--- config.mk ---
export PLATFORM = asap7
export DESIGN_NAME = shift_reg_seq
export DESIGN_NICKNAME = d
export VERILOG_FILES = /design/src/rtl/shift_reg_seq.sv
export SDC_FILE = /design/constraint.sdc
export NUM_CORES = 1
export LEC_CHECK = 0
export BUFFER_PORTS_ARGS = -buffer_cell BUFx2_ASAP7_75t_R
export CAP_MARGIN = 20
export CORE_MARGIN = 1
export CORE_UTILIZATION = 55
export CORNER = BC
export DETAILED_ROUTE_END_ITERATION = 10
export PLACE_DENSITY_LB_ADDON = 0.08
export SYNTH_ARGS = -nofsm -noshare
export SYNTH_HDL_FRONTEND = slang
export SYNTH_SLANG_ARGS = --single-unit
--- constraint.sdc ---
# times in ps, capacitances in fF
create_clock -name CLK -period 509 [get_ports CLK]
set_clock_uncertainty 15 [all_clocks]
set_input_delay 101.8 -clock CLK [delete_from_list [all_inputs] [get_ports CLK]]
set_output_delay 101.8 -clock CLK [all_outputs]
set_load 0.5 [all_outputs]
--- src/rtl/shift_reg_seq.sv ---
// Sequencer that drives mode/load_data/serial_out of an external shift register.
// Optional active-cycle counter on pwr_cnt is built only when SHIFT_SEQ_PWR_CNT_EN is defined.
module shift_reg_seq #(
  parameter int DATA_W = 4
) (
  input  logic              CLK,
  input  logic              ENB_L,
  input  logic              req_valid,
  input  logic [1:0]        req_op,
  input  logic [2:0]        req_count,
  input  logic [DATA_W-1:0] req_data,
  input  logic              req_serial,
  input  logic              abort,
  output logic              req_ready,
  output logic [1:0]        mode,
  output logic [DATA_W-1:0] load_data,
  output logic              serial_out,
  output logic              busy,
  output logic              done,
  output logic [7:0]        pwr_cnt
);

  localparam logic [1:0] IDLE  = 2'd0;
  localparam logic [1:0] LOAD  = 2'd1;
  localparam logic [1:0] SHIFT = 2'd2;
  localparam logic [1:0] DONE  = 2'd3;

  localparam logic [1:0] OP_HOLD = 2'b00;
  localparam logic [1:0] OP_LOAD = 2'b11;

  logic [1:0]        state;
  logic [1:0]        state_nxt;
  logic [2:0]        rem;
  logic [2:0]        rem_nxt;
  logic [1:0]        op_q;
  logic [1:0]        op_nxt;
  logic [1:0]        mode_nxt;
  logic [DATA_W-1:0] load_data_nxt;
  logic              serial_nxt;
  logic              accept;

  assign req_ready = (state == IDLE) & ~abort;
  assign accept    = req_valid & req_ready;
  assign op_nxt    = accept ? req_op : op_q;

  always_comb begin
    state_nxt = state;
    case (state)
      IDLE: begin
        if (accept) begin
          if (req_op == OP_LOAD)
            state_nxt = LOAD;
          else if ((req_op != OP_HOLD) && (req_count != 3'd0))
            state_nxt = SHIFT;
          else
            state_nxt = DONE;
        end
      end
      LOAD:    state_nxt = abort ? IDLE : DONE;
      SHIFT:   state_nxt = abort ? IDLE : ((rem == 3'd1) ? DONE : SHIFT);
      default: state_nxt = IDLE;
    endcase
  end

  // Outputs are registered, so their next values are derived from the next state.
  // At the accept edge the captured fields come straight from the req_* inputs.
  always_comb begin
    mode_nxt      = OP_HOLD;
    load_data_nxt = load_data;
    serial_nxt    = serial_out;
    rem_nxt       = 3'd0;
    case (state_nxt)
      LOAD: begin
        mode_nxt      = OP_LOAD;
        load_data_nxt = accept ? req_data : load_data;
      end
      SHIFT: begin
        mode_nxt   = op_nxt;
        serial_nxt = accept ? req_serial : serial_out;
        rem_nxt    = accept ? req_count : (rem - 3'd1);
      end
      default: begin
        mode_nxt = OP_HOLD;
      end
    endcase
  end

  always_ff @(posedge CLK or negedge ENB_L) begin
    if (!ENB_L) begin
      state      <= IDLE;
      rem        <= 3'd0;
      op_q       <= OP_HOLD;
      mode       <= OP_HOLD;
      load_data  <= '0;
      serial_out <= 1'b0;
      busy       <= 1'b0;
      done       <= 1'b0;
    end else begin
      state      <= state_nxt;
      rem        <= rem_nxt;
      op_q       <= op_nxt;
      mode       <= mode_nxt;
      load_data  <= load_data_nxt;
      serial_out <= serial_nxt;
      busy       <= (state_nxt == LOAD) || (state_nxt == SHIFT);
      done       <= (state_nxt == DONE);
    end
  end

`ifdef SHIFT_SEQ_PWR_CNT_EN
  logic [7:0] pwr_q;

  // Counts edges on which the register is being driven with a non-hold mode.
  always_ff @(posedge CLK or negedge ENB_L) begin
    if (!ENB_L)
      pwr_q <= 8'd0;
    else if ((mode != OP_HOLD) && (pwr_q != 8'hFF))
      pwr_q <= pwr_q + 8'd1;
  end

  assign pwr_cnt = pwr_q;
`else
  assign pwr_cnt = 8'd0;
`endif

endmodule

==> results.yml, run 1 <==
sta:
  finalMaxSlewViolations: 0
  hold_viol: 0
  timing.fmax_mhz: 3880
  rsz0062_at_grt: "no"
  fin_crit_ps: 258
  fin_crit_sh_pct: 50.7
  worst_pin_slew_ps: 52.9
  relSlewSlack_pct: 83.5
  setup_tns_ps: 0
  finalSetupViolations: 0
clock_network:
  cts_tree: "done"
  cts_sinks: 16
  numCtsBuffers: 3
  clockBufferDepth: 2
  post-cts-setup-buffer-count: 0
  htreeDepth: 1
  ctsHoldBuffers: 0
  clkTransAtPathRegs_ps: 20
  clk_latency_ps: 33
  cts-resized-gates: 0
  cts-root-buf: "BUFx2"
layout:
  n_antenna_cell: 0
  final_nets: 150
  drive_above_1_share_pct: 42.2
  stdcell_area_um2: 16.9
  area_delta_synth_final_pct: 22.6
yosys:
  synth_top_area_share_pct: 44.0
  synth_area_per_cell_um2: 0.142
  synth_cells: 97
  yosysWarnings: 1
  ys_ff_latch: 16
  ys_seq_area_share_pct: 44.0
  synth.area.top_cells: "DFFASRHQNx1 (44%), OA21x2 (8.1%), AO211x2 (6.8%)"
  synth_cell_types: 28
  synth_ff_type: "DFFASRHQNx1"
  postSynth.asyncResetShare_pct: 100
  synth_area_um2: 13.8
  yosys.area.top_type: "DFFASRHQNx1"
grt:
  track_usage_pct: 5.92
  grt_max_degree: 17
  overflow: 0
  grt_pass1_vias: 950
  grt_pass1_wl_um: 382
hold_path:
  min_from: "op_q[0]"
  hold_path.class: "flop to flop"
pwr:
  vdd_ir_drop_max_uv: 4090
  power.density_mw_per_mm2: 8930
  power.leakage_nw: 7.54
place:
  gp_congestion: 0.504
  placed_area_um2: 16.5
  io_buffers: 23
  hpwl_um: 182
outcome:
  status: "finished, final reports clean"
critical_path:
  cp_max_fo: 5
  r2r-start: "state[0]"
  cp_data_required_time_ps: 392
  critPathLaunch: "abort"
  critical_path_class: "input port to primary output"
  critPathLaunchType: "input port"
  worstPathArrival_ps: 141
  end_kind: "primary output"
drt:
  ant_nets: 0
  wirelength_m2_um: 68
  drt_wl_total_um: 220
  wl_per_cell_um: 1.29
  wl_m3_um: 108
  via_per_inst: 5.47
  drt_iter0_markers: 32
  vias: 936
  dr.pass1.iters: 2
  wl_m4_um: 23
  drc: 0
die:
  die_h_um: 7.01
  die_w_um: 7.01
  initial_core_util_pct: 57.1
  die_area_um2: 49.1
  ios: 32
  placementRows: 18
  core_area_um2: 24.1
flow_run:
  cap_viol_max_count: 0
-- worst max-delay path: stages --
cell	delay (ps)
BUFx2	15
NOR2x1	9
BUFx2	14
-- cell usage after synthesis (2+ instances only) --
master,number
BUFx2,8
AOI21x1,3
NOR2x1,2
OR3x1,2
DFFASRHQNx1,16
BUFx6f,2
NAND2x1,6
OR4x2,3
AO221x2,2
OA21x2,11
AND2x2,3
INVx1,16
AO211x2,4
AND3x1,5
-- final cells by class --
class	instances	area, um2
sequential	16	6.07
clock buffer	4	0.394
multi-input combinational	51	5.92
tap	36	1.05
fill	131	7.23
timing repair buffer	23	1.68
tie	24	1.05
inverter	17	0.758
-- stage by stage --
step | std cells | hold WS [ps] | utilization (%) | worst slack [ps] | power [mW]
after CTS | 171 | 34.6 | 70.0 | 251 | 0.152
final | 171 | 34.0 | 70.0 | 251 | 0.151
after global placement | 167 | 33.6 | 68.4 | 252 | 0.120
after global routing | 171 | 36.5 | 70.0 | 247 | 0.157
after detailed placement | 167 | 33.9 | 68.4 | 251 | 0.121
after floorplan | 119 | 31.6 | - | 285 | 0.108
-- per-layer routing --
layer / share of wire (%) / GRT usage [%] / vias to the layer above
M7: 0 / 0 / -
M5: 8.6 / 3.10 / 0
M2: 31 / 11.5 / 477
M6: 0 / 0 / 0
M3: 49 / 11.9 / 68
M4: 10 / 2.61 / 27
M1: - / - / 364
-- cells by family after synthesis --
kind of cell	count (synthesis)	synth area share, %
buffers and inverters	28	12.5
AND/OR/NAND/NOR	26	18.1
AO/OA/AOI/OAI	23	22.4
XOR/XNOR	2	2.43
flip-flops	16	44.0
other	2	0.634
-- registers in the layout, summed over array words and instances, names as in the netlist --
name        count
busy            1
op_q            2
rem             3
mode            2
serial_out      1
state           2
done            1
load_data       4
-- cell usage in the layout (no fill, tap or decap), types with 2 or more instances in the layout --
| cell | instances |
|---|---|
| AND2x2 | 3 |
| NAND2x1 | 6 |
| AOI21x1 | 3 |
| AO211x2 | 4 |
| AND3x1 | 5 |
| OR3x1 | 2 |
| TIELOx1 | 8 |
| OA21x2 | 11 |
| OR4x2 | 3 |
| INVx1 | 16 |
| BUFx2 | 26 |
| AO221x2 | 2 |
| DFFASRHQNx1 | 16 |
| TIEHIx1 | 16 |
| NOR2x1 | 2 |
-- path summary, 6_finish.rpt --
path                                endpoint  slack [ps]  cells after the start
worst max-delay path               req_ready         251                      3
worst min-delay path                 op_q[0]          34                      2
worst max register to register       mode[0]         304                      4
worst min register to register       op_q[0]          34                      2
max in group asynchronous             rem[0]         411                      1
min in group asynchronous       load_data[1]          57                      1
-- where the power goes --
group	total, mW	internal (mW)	switching [mW]
Clock	0.0318	0.0168	0.0150
Combinational	0.0544	0.0310	0.0234
Sequential	0.0649	0.0562	0.00865
Total	0.151	0.104	0.0471
(Power assumes the default switching activity.)
==> inputs of run 2 (changes only) <==
--- a/config.mk
+++ b/config.mk
@@ -8,7 +8,7 @@
 export BUFFER_PORTS_ARGS = -buffer_cell BUFx2_ASAP7_75t_R
 export CAP_MARGIN = 20
 export CORE_MARGIN = 1
-export CORE_UTILIZATION = 55
+export CORE_UTILIZATION = 51
 export CORNER = BC
 export DETAILED_ROUTE_END_ITERATION = 10
 export PLACE_DENSITY_LB_ADDON = 0.08
==> constraint.sdc (replaced) <==
# times in ps, capacitances in fF
create_clock -name CLK -period 265 [get_ports CLK]
set_clock_uncertainty 15 [all_clocks]
set_input_delay 53 -clock CLK [delete_from_list [all_inputs] [get_ports CLK]]
set_output_delay 53 -clock CLK [all_outputs]
set_load 0.5 [all_outputs]
==> run 2 against run 1 <==
Against the previous run: via count down 2.0%; non-clock buffer count unchanged; die area up 5.6%; first-iteration DRC count unchanged; critical path depth unchanged; count of clock-buffer cells in the layout unchanged; design area unchanged.
==> results.yml, run 2 (synthesis gave the netlist of run 1 again) <==
outcome:
  status: "finished, final reports clean"
grt:
  overflow: 0
  track_usage_pct: 5.93
  grt_max_degree: 17
  use_m4_pct: 2.87
  grt_pass1_wl_um: 382
  use_m2_pct: 9.92
  grt-busiest-layer: "M3"
  grt_pass1_vias: 961
  use_m3_pct: 12.9
sta:
  fin_ws_ps: 57.7
  rsz0062_at_grt: "no"
  relSlewSlack_pct: 83.8
  fin_crit_sh_pct: 78.2
  timing.fmax_mhz: 4820
  fin_crit_ps: 207
  finalSetupViolations: 0
  worst_pin_slew_ps: 51.7
  setup_tns_ps: 0
  finalMaxSlewViolations: 0
  hold_viol: 0
critical_path:
  worstPathArrival_ps: 139
  critPathLaunch: "state[0]"
  cp_max_fo: 7
  cp_data_required_time_ps: 197
  critical_path_class: "flop to primary output"
  r2r-start: "state[0]"
  end_kind: "primary output"
  critPathLaunchType: "flop"
layout:
  largestRegisters: "load_data: 4 flops, rem: 3 flops"
  mostFrequentLayoutCell: "BUFx2"
  final_cell_mix: "BUFx2 (26), INVx1 (16), DFFASRHQNx1 (16), TIEHIx1 (16), OA21x2 (11)"
  regMostFlops: "load_data"
  largest_reg_flops: 4
  final_cells: 171
  n_antenna_cell: 0
  final_nets: 150
  drive_above_1_share_pct: 42.2
  area_delta_synth_final_pct: 22.6
drt:
  drc: 0
  drt_iter0_markers: 32
  drt_wl_total_um: 233
  vias: 917
  via_per_inst: 5.36
  wl_per_cell_um: 1.36
  ant_nets: 0
  dr.pass1.iters: 2
pwr:
  power_uw: 292
  power.leakage_nw: 7.54
  power.density_mw_per_mm2: 17300
  vdd_ir_drop_max_uv: 5720
die:
  die_w_um: 7.20
  initial_core_util_pct: 55.3
  ios: 32
  die_h_um: 7.20
  die_area_um2: 51.8
  placementRows: 18
  core_area_um2: 24.9
place:
  hpwl_um: 194
  gp_congestion: 0.474
  io_buffers: 23
  dp.cells: 167
  dpl_worst_slack_ps: 66.4
clock_network:
  clockBufferDepth: 2
  post-cts-setup-buffer-count: 0
  clkTransAtPathRegs_ps: 21
  numCtsBuffers: 3
  cts-root-buf: "BUFx2"
  clk_latency_ps: 32
  htreeDepth: 1
  cts-resized-gates: 0
  cts_sinks: 16
  ctsHoldBuffers: 0
  cts_tree: "done"
hold_path:
  hold_path.class: "input port to async pin"
flow_run:
  cap_viol_max_count: 0
run 2: cell counts in the layout (fill, tap and decap cells not counted):
Identical to the previous run, type by type.
run 2: metrics by stage:
stage / instance area (um2) / hold slack [ps] / utilization [%]
2_1_floorplan: 14.8 / 21.1 / -
3_3_place_gp: 16.5 / 33.6 / 66.3
3_5_place_dp: 16.5 / 34.5 / 66.3
4_1_cts: 16.9 / 7.93 / 67.8
5_1_grt: 16.9 / 6.84 / 67.8
6_report: 16.9 / 7.44 / 67.8
run 2: path summary, 6_finish.rpt:
check / end / slack (ps) / cells after the start
setup / recovery: req_ready / 58 / 3
hold / removal: done / 7 / 1
setup reg to reg: mode[1] / 64 / 4
hold reg to reg: load_data[1] / 34 / 2
max in group asynchronous: op_q[0] / 216 / 1
min in group CLK: serial_out / 16 / 2
run 2: area by class of cell:
| cell class | count | area, um2 |
|---|---|---|
| clock buffers | 4 | 0.394 |
| multi-input cells | 51 | 5.92 |
| well taps | 36 | 1.05 |
| repair buffers | 23 | 1.68 |
| tie cells | 24 | 1.05 |
| inverters | 17 | 0.758 |
| flip-flops and latches | 16 | 6.07 |
| fillers | 139 | 8.02 |
run 2: routing by layer:
| metal | vias to the layer above | wire length, um |
|---|---|---|
| M4 | 28 | 26 |
| M3 | 61 | 120 |
| M1 | 364 | - |
| M2 | 464 | 67 |
| M6 | 0 | 0 |
| M5 | 0 | 19 |
| M7 | - | 0 |
run 2: where the power goes:
group / switching (mW) / internal (mW) / leakage, nW
clock network: 0.0296 / 0.0322 / 0.283
registers: 0.0167 / 0.108 / 1.82
logic: 0.0458 / 0.0596 / 5.44
total: 0.0921 / 0.200 / 7.54
run 2: worst max-delay path, cell delays in order (launching register included):
cell	delay (ps)
DFFASRHQNx1	63
NAND2x2	19
NOR2x1	10
BUFx2	14
==> inputs of run 3 (changes only) <==
==> constraint.sdc (replaced) <==
# times in ps, capacitances in fF
create_clock -name CLK -period 200 [get_ports CLK]
set_clock_uncertainty 15 [all_clocks]
set_input_delay 40 -clock CLK [delete_from_list [all_inputs] [get_ports CLK]]
set_output_delay 40 -clock CLK [all_outputs]
set_load 0.5 [all_outputs]
==> run 3 against run 2 <==
Against the previous run: combinational power increased by 39%; design area increased by 2.0%; worst hold slack got worse by 3.8 ps; largest cell class unchanged; largest power group unchanged.
==> results.yml, run 3 (synthesis gave the netlist of run 1 again) <==
die:
  die_area_um2: 51.8
  core_area_um2: 24.9
  die_h_um: 7.20
  initial_core_util_pct: 55.3
  placementRows: 18
  ios: 32
  die_w_um: 7.20
critical_path:
  slowest_stage: "DFFASRHQNx1"
  critical_path.max_stage_delay_ps: 56
  cp_cell_sequence: "NAND2x2, OR4x2, AOI21x1, AO221x2"
  cp_max_fo: 6
  cp-endpoint: "mode[1]"
  worstPathArrival_ps: 189
  critPathLaunch: "state[0]"
  end_kind: "flop"
  ff2ff_path_depth: 4
  critical_path_class: "flop to flop"
  r2r-start: "state[0]"
  r2r_end: "mode[1]"
  critPathLaunchType: "flop"
  regToRegSetupSlack_ps: 16
  cp_data_required_time_ps: 205
clock_network:
  cts_tree: "done"
  htreeDepth: 1
  cts-resized-gates: 0
  cts_sinks: 16
  ctsHoldBuffers: 1
  clockBufferDepth: 2
  numCtsBuffers: 3
  post-cts-setup-buffer-count: 0
  clk_latency_ps: 32
  clkTransAtPathRegs_ps: 21
  cts-root-buf: "BUFx2"
drt:
  ant_nets: 0
  drt_iter0_markers: 16
  drt_wl_total_um: 237
  dr.pass1.iters: 2
  drc: 0
  wl_per_cell_um: 1.35
  via_per_inst: 5.40
  vias: 945
layout:
  final_cells: 175
  largestRegisters: "load_data: 4 flops, rem: 3 flops"
  seqCellArea_um2: 6.07
  final_nets: 154
  nFillCells: 152
  multi_input_area_um2: 5.92
  mostFrequentLayoutCell: "BUFx2"
  n_antenna_cell: 0
  regMostFlops: "load_data"
  final_cell_mix: "BUFx2 (27), INVx1 (16), DFFASRHQNx1 (16), TIEHIx1 (16), OA21x2 (11)"
  drive_above_1_share_pct: 43.9
  area_delta_synth_final_pct: 25.0
  largest_reg_flops: 4
sta:
  finalSetupViolations: 0
  rsz0062_at_grt: "no"
  setup_tns_ps: 0
  relSlewSlack_pct: 84.5
  hold_viol: 0
  worst_pin_slew_ps: 49.5
  timing.fmax_mhz: 5440
  fin_crit_sh_pct: 91.9
  fin_crit_ps: 184
  finalMaxSlewViolations: 0
grt:
  grt_max_degree: 17
  track_usage_pct: 6.04
  grt_pass1_wl_um: 390
  grt_pass1_vias: 952
  overflow: 0
flow_run:
  cap_viol_max_count: 0
place:
  hpwl_um: 187
  dp.cells: 170
  gp_congestion: 0.486
  io_buffers: 23
pwr:
  power.density_mw_per_mm2: 22600
  switchingPower_uw: 122
  pwr-share-clk_pct: 21.0
  vdd_ir_drop_max_uv: 10400
  pwr-share-seq_pct: 41.7
  switching_share_pct: 31.3
  combinationalPowerShare_pct: 37.3
  power.internal_uw: 268
  power.leakage_nw: 7.91
outcome:
  status: "finished, final reports clean"
hold_path:
  hold_path.class: "input port to flop"
-- run 3: per-stage QoR --
step	utilization, %	hold slack [ps]	power, mW	area, um2	setup WS [ps]
floorplan	-	8.10	0.275	14.8	11.6
global placement	67.3	30.7	0.310	16.8	16.8
detailed placement	67.3	31.1	0.312	16.8	15.9
CTS	69.2	3.55	0.393	17.2	15.4
global route	69.2	2.55	0.404	17.2	12.2
finish	69.2	3.69	0.391	17.2	16.3
-- run 3: area by class of cell --
class                   instances  share of cell area (%)
multi-input cells              51                    34.3
inverters                      17                    4.40
well taps                      36                    6.09
flip-flops and latches         16                    35.2
tie cells                      24                    6.09
clock buffers                   4                    2.28
repair buffers                 27                    11.7
-- run 3: how the worst min path moves through the flow --
stage	startpoint	endpoint	cells past startpoint
floorplan	ENB_L	busy	0
global placement	ENB_L	done	1
detailed placement	ENB_L	done	1
CTS	req_serial	serial_out	2
global route	req_serial	serial_out	2
finish	req_serial	serial_out	2
-- run 3: layer usage --
metal | GRT usage [%] | wire (um) | up-vias
M1 | - | - | 372
M3 | 11.9 | 116 | 59
M2 | 11.0 | 74 | 486
M6 | 0 | 0 | 0
M5 | 4.02 | 23 | 0
M7 | 0 | 0 | -
M4 | 3.11 | 23 | 28
-- run 3: power by group through the flow --
| stage | registers (mW) | clock network [mW] | logic [mW] |
|---|---|---|---|
| CTS | 0.163 | 0.0826 | 0.147 |
| detailed placement | 0.166 | 0 | 0.145 |
| global placement | 0.166 | 0 | 0.144 |
| finish | 0.163 | 0.0820 | 0.146 |
| global route | 0.165 | 0.0858 | 0.154 |
| floorplan | 0.166 | 0 | 0.109 |
-- run 3: critical path, delay by kind of cell, from the launching register on --
family	cells	cell delay (ps)
flip-flops	1	56
AND/OR/NAND/NOR	2	54
AO/OA/AOI/OAI	2	46
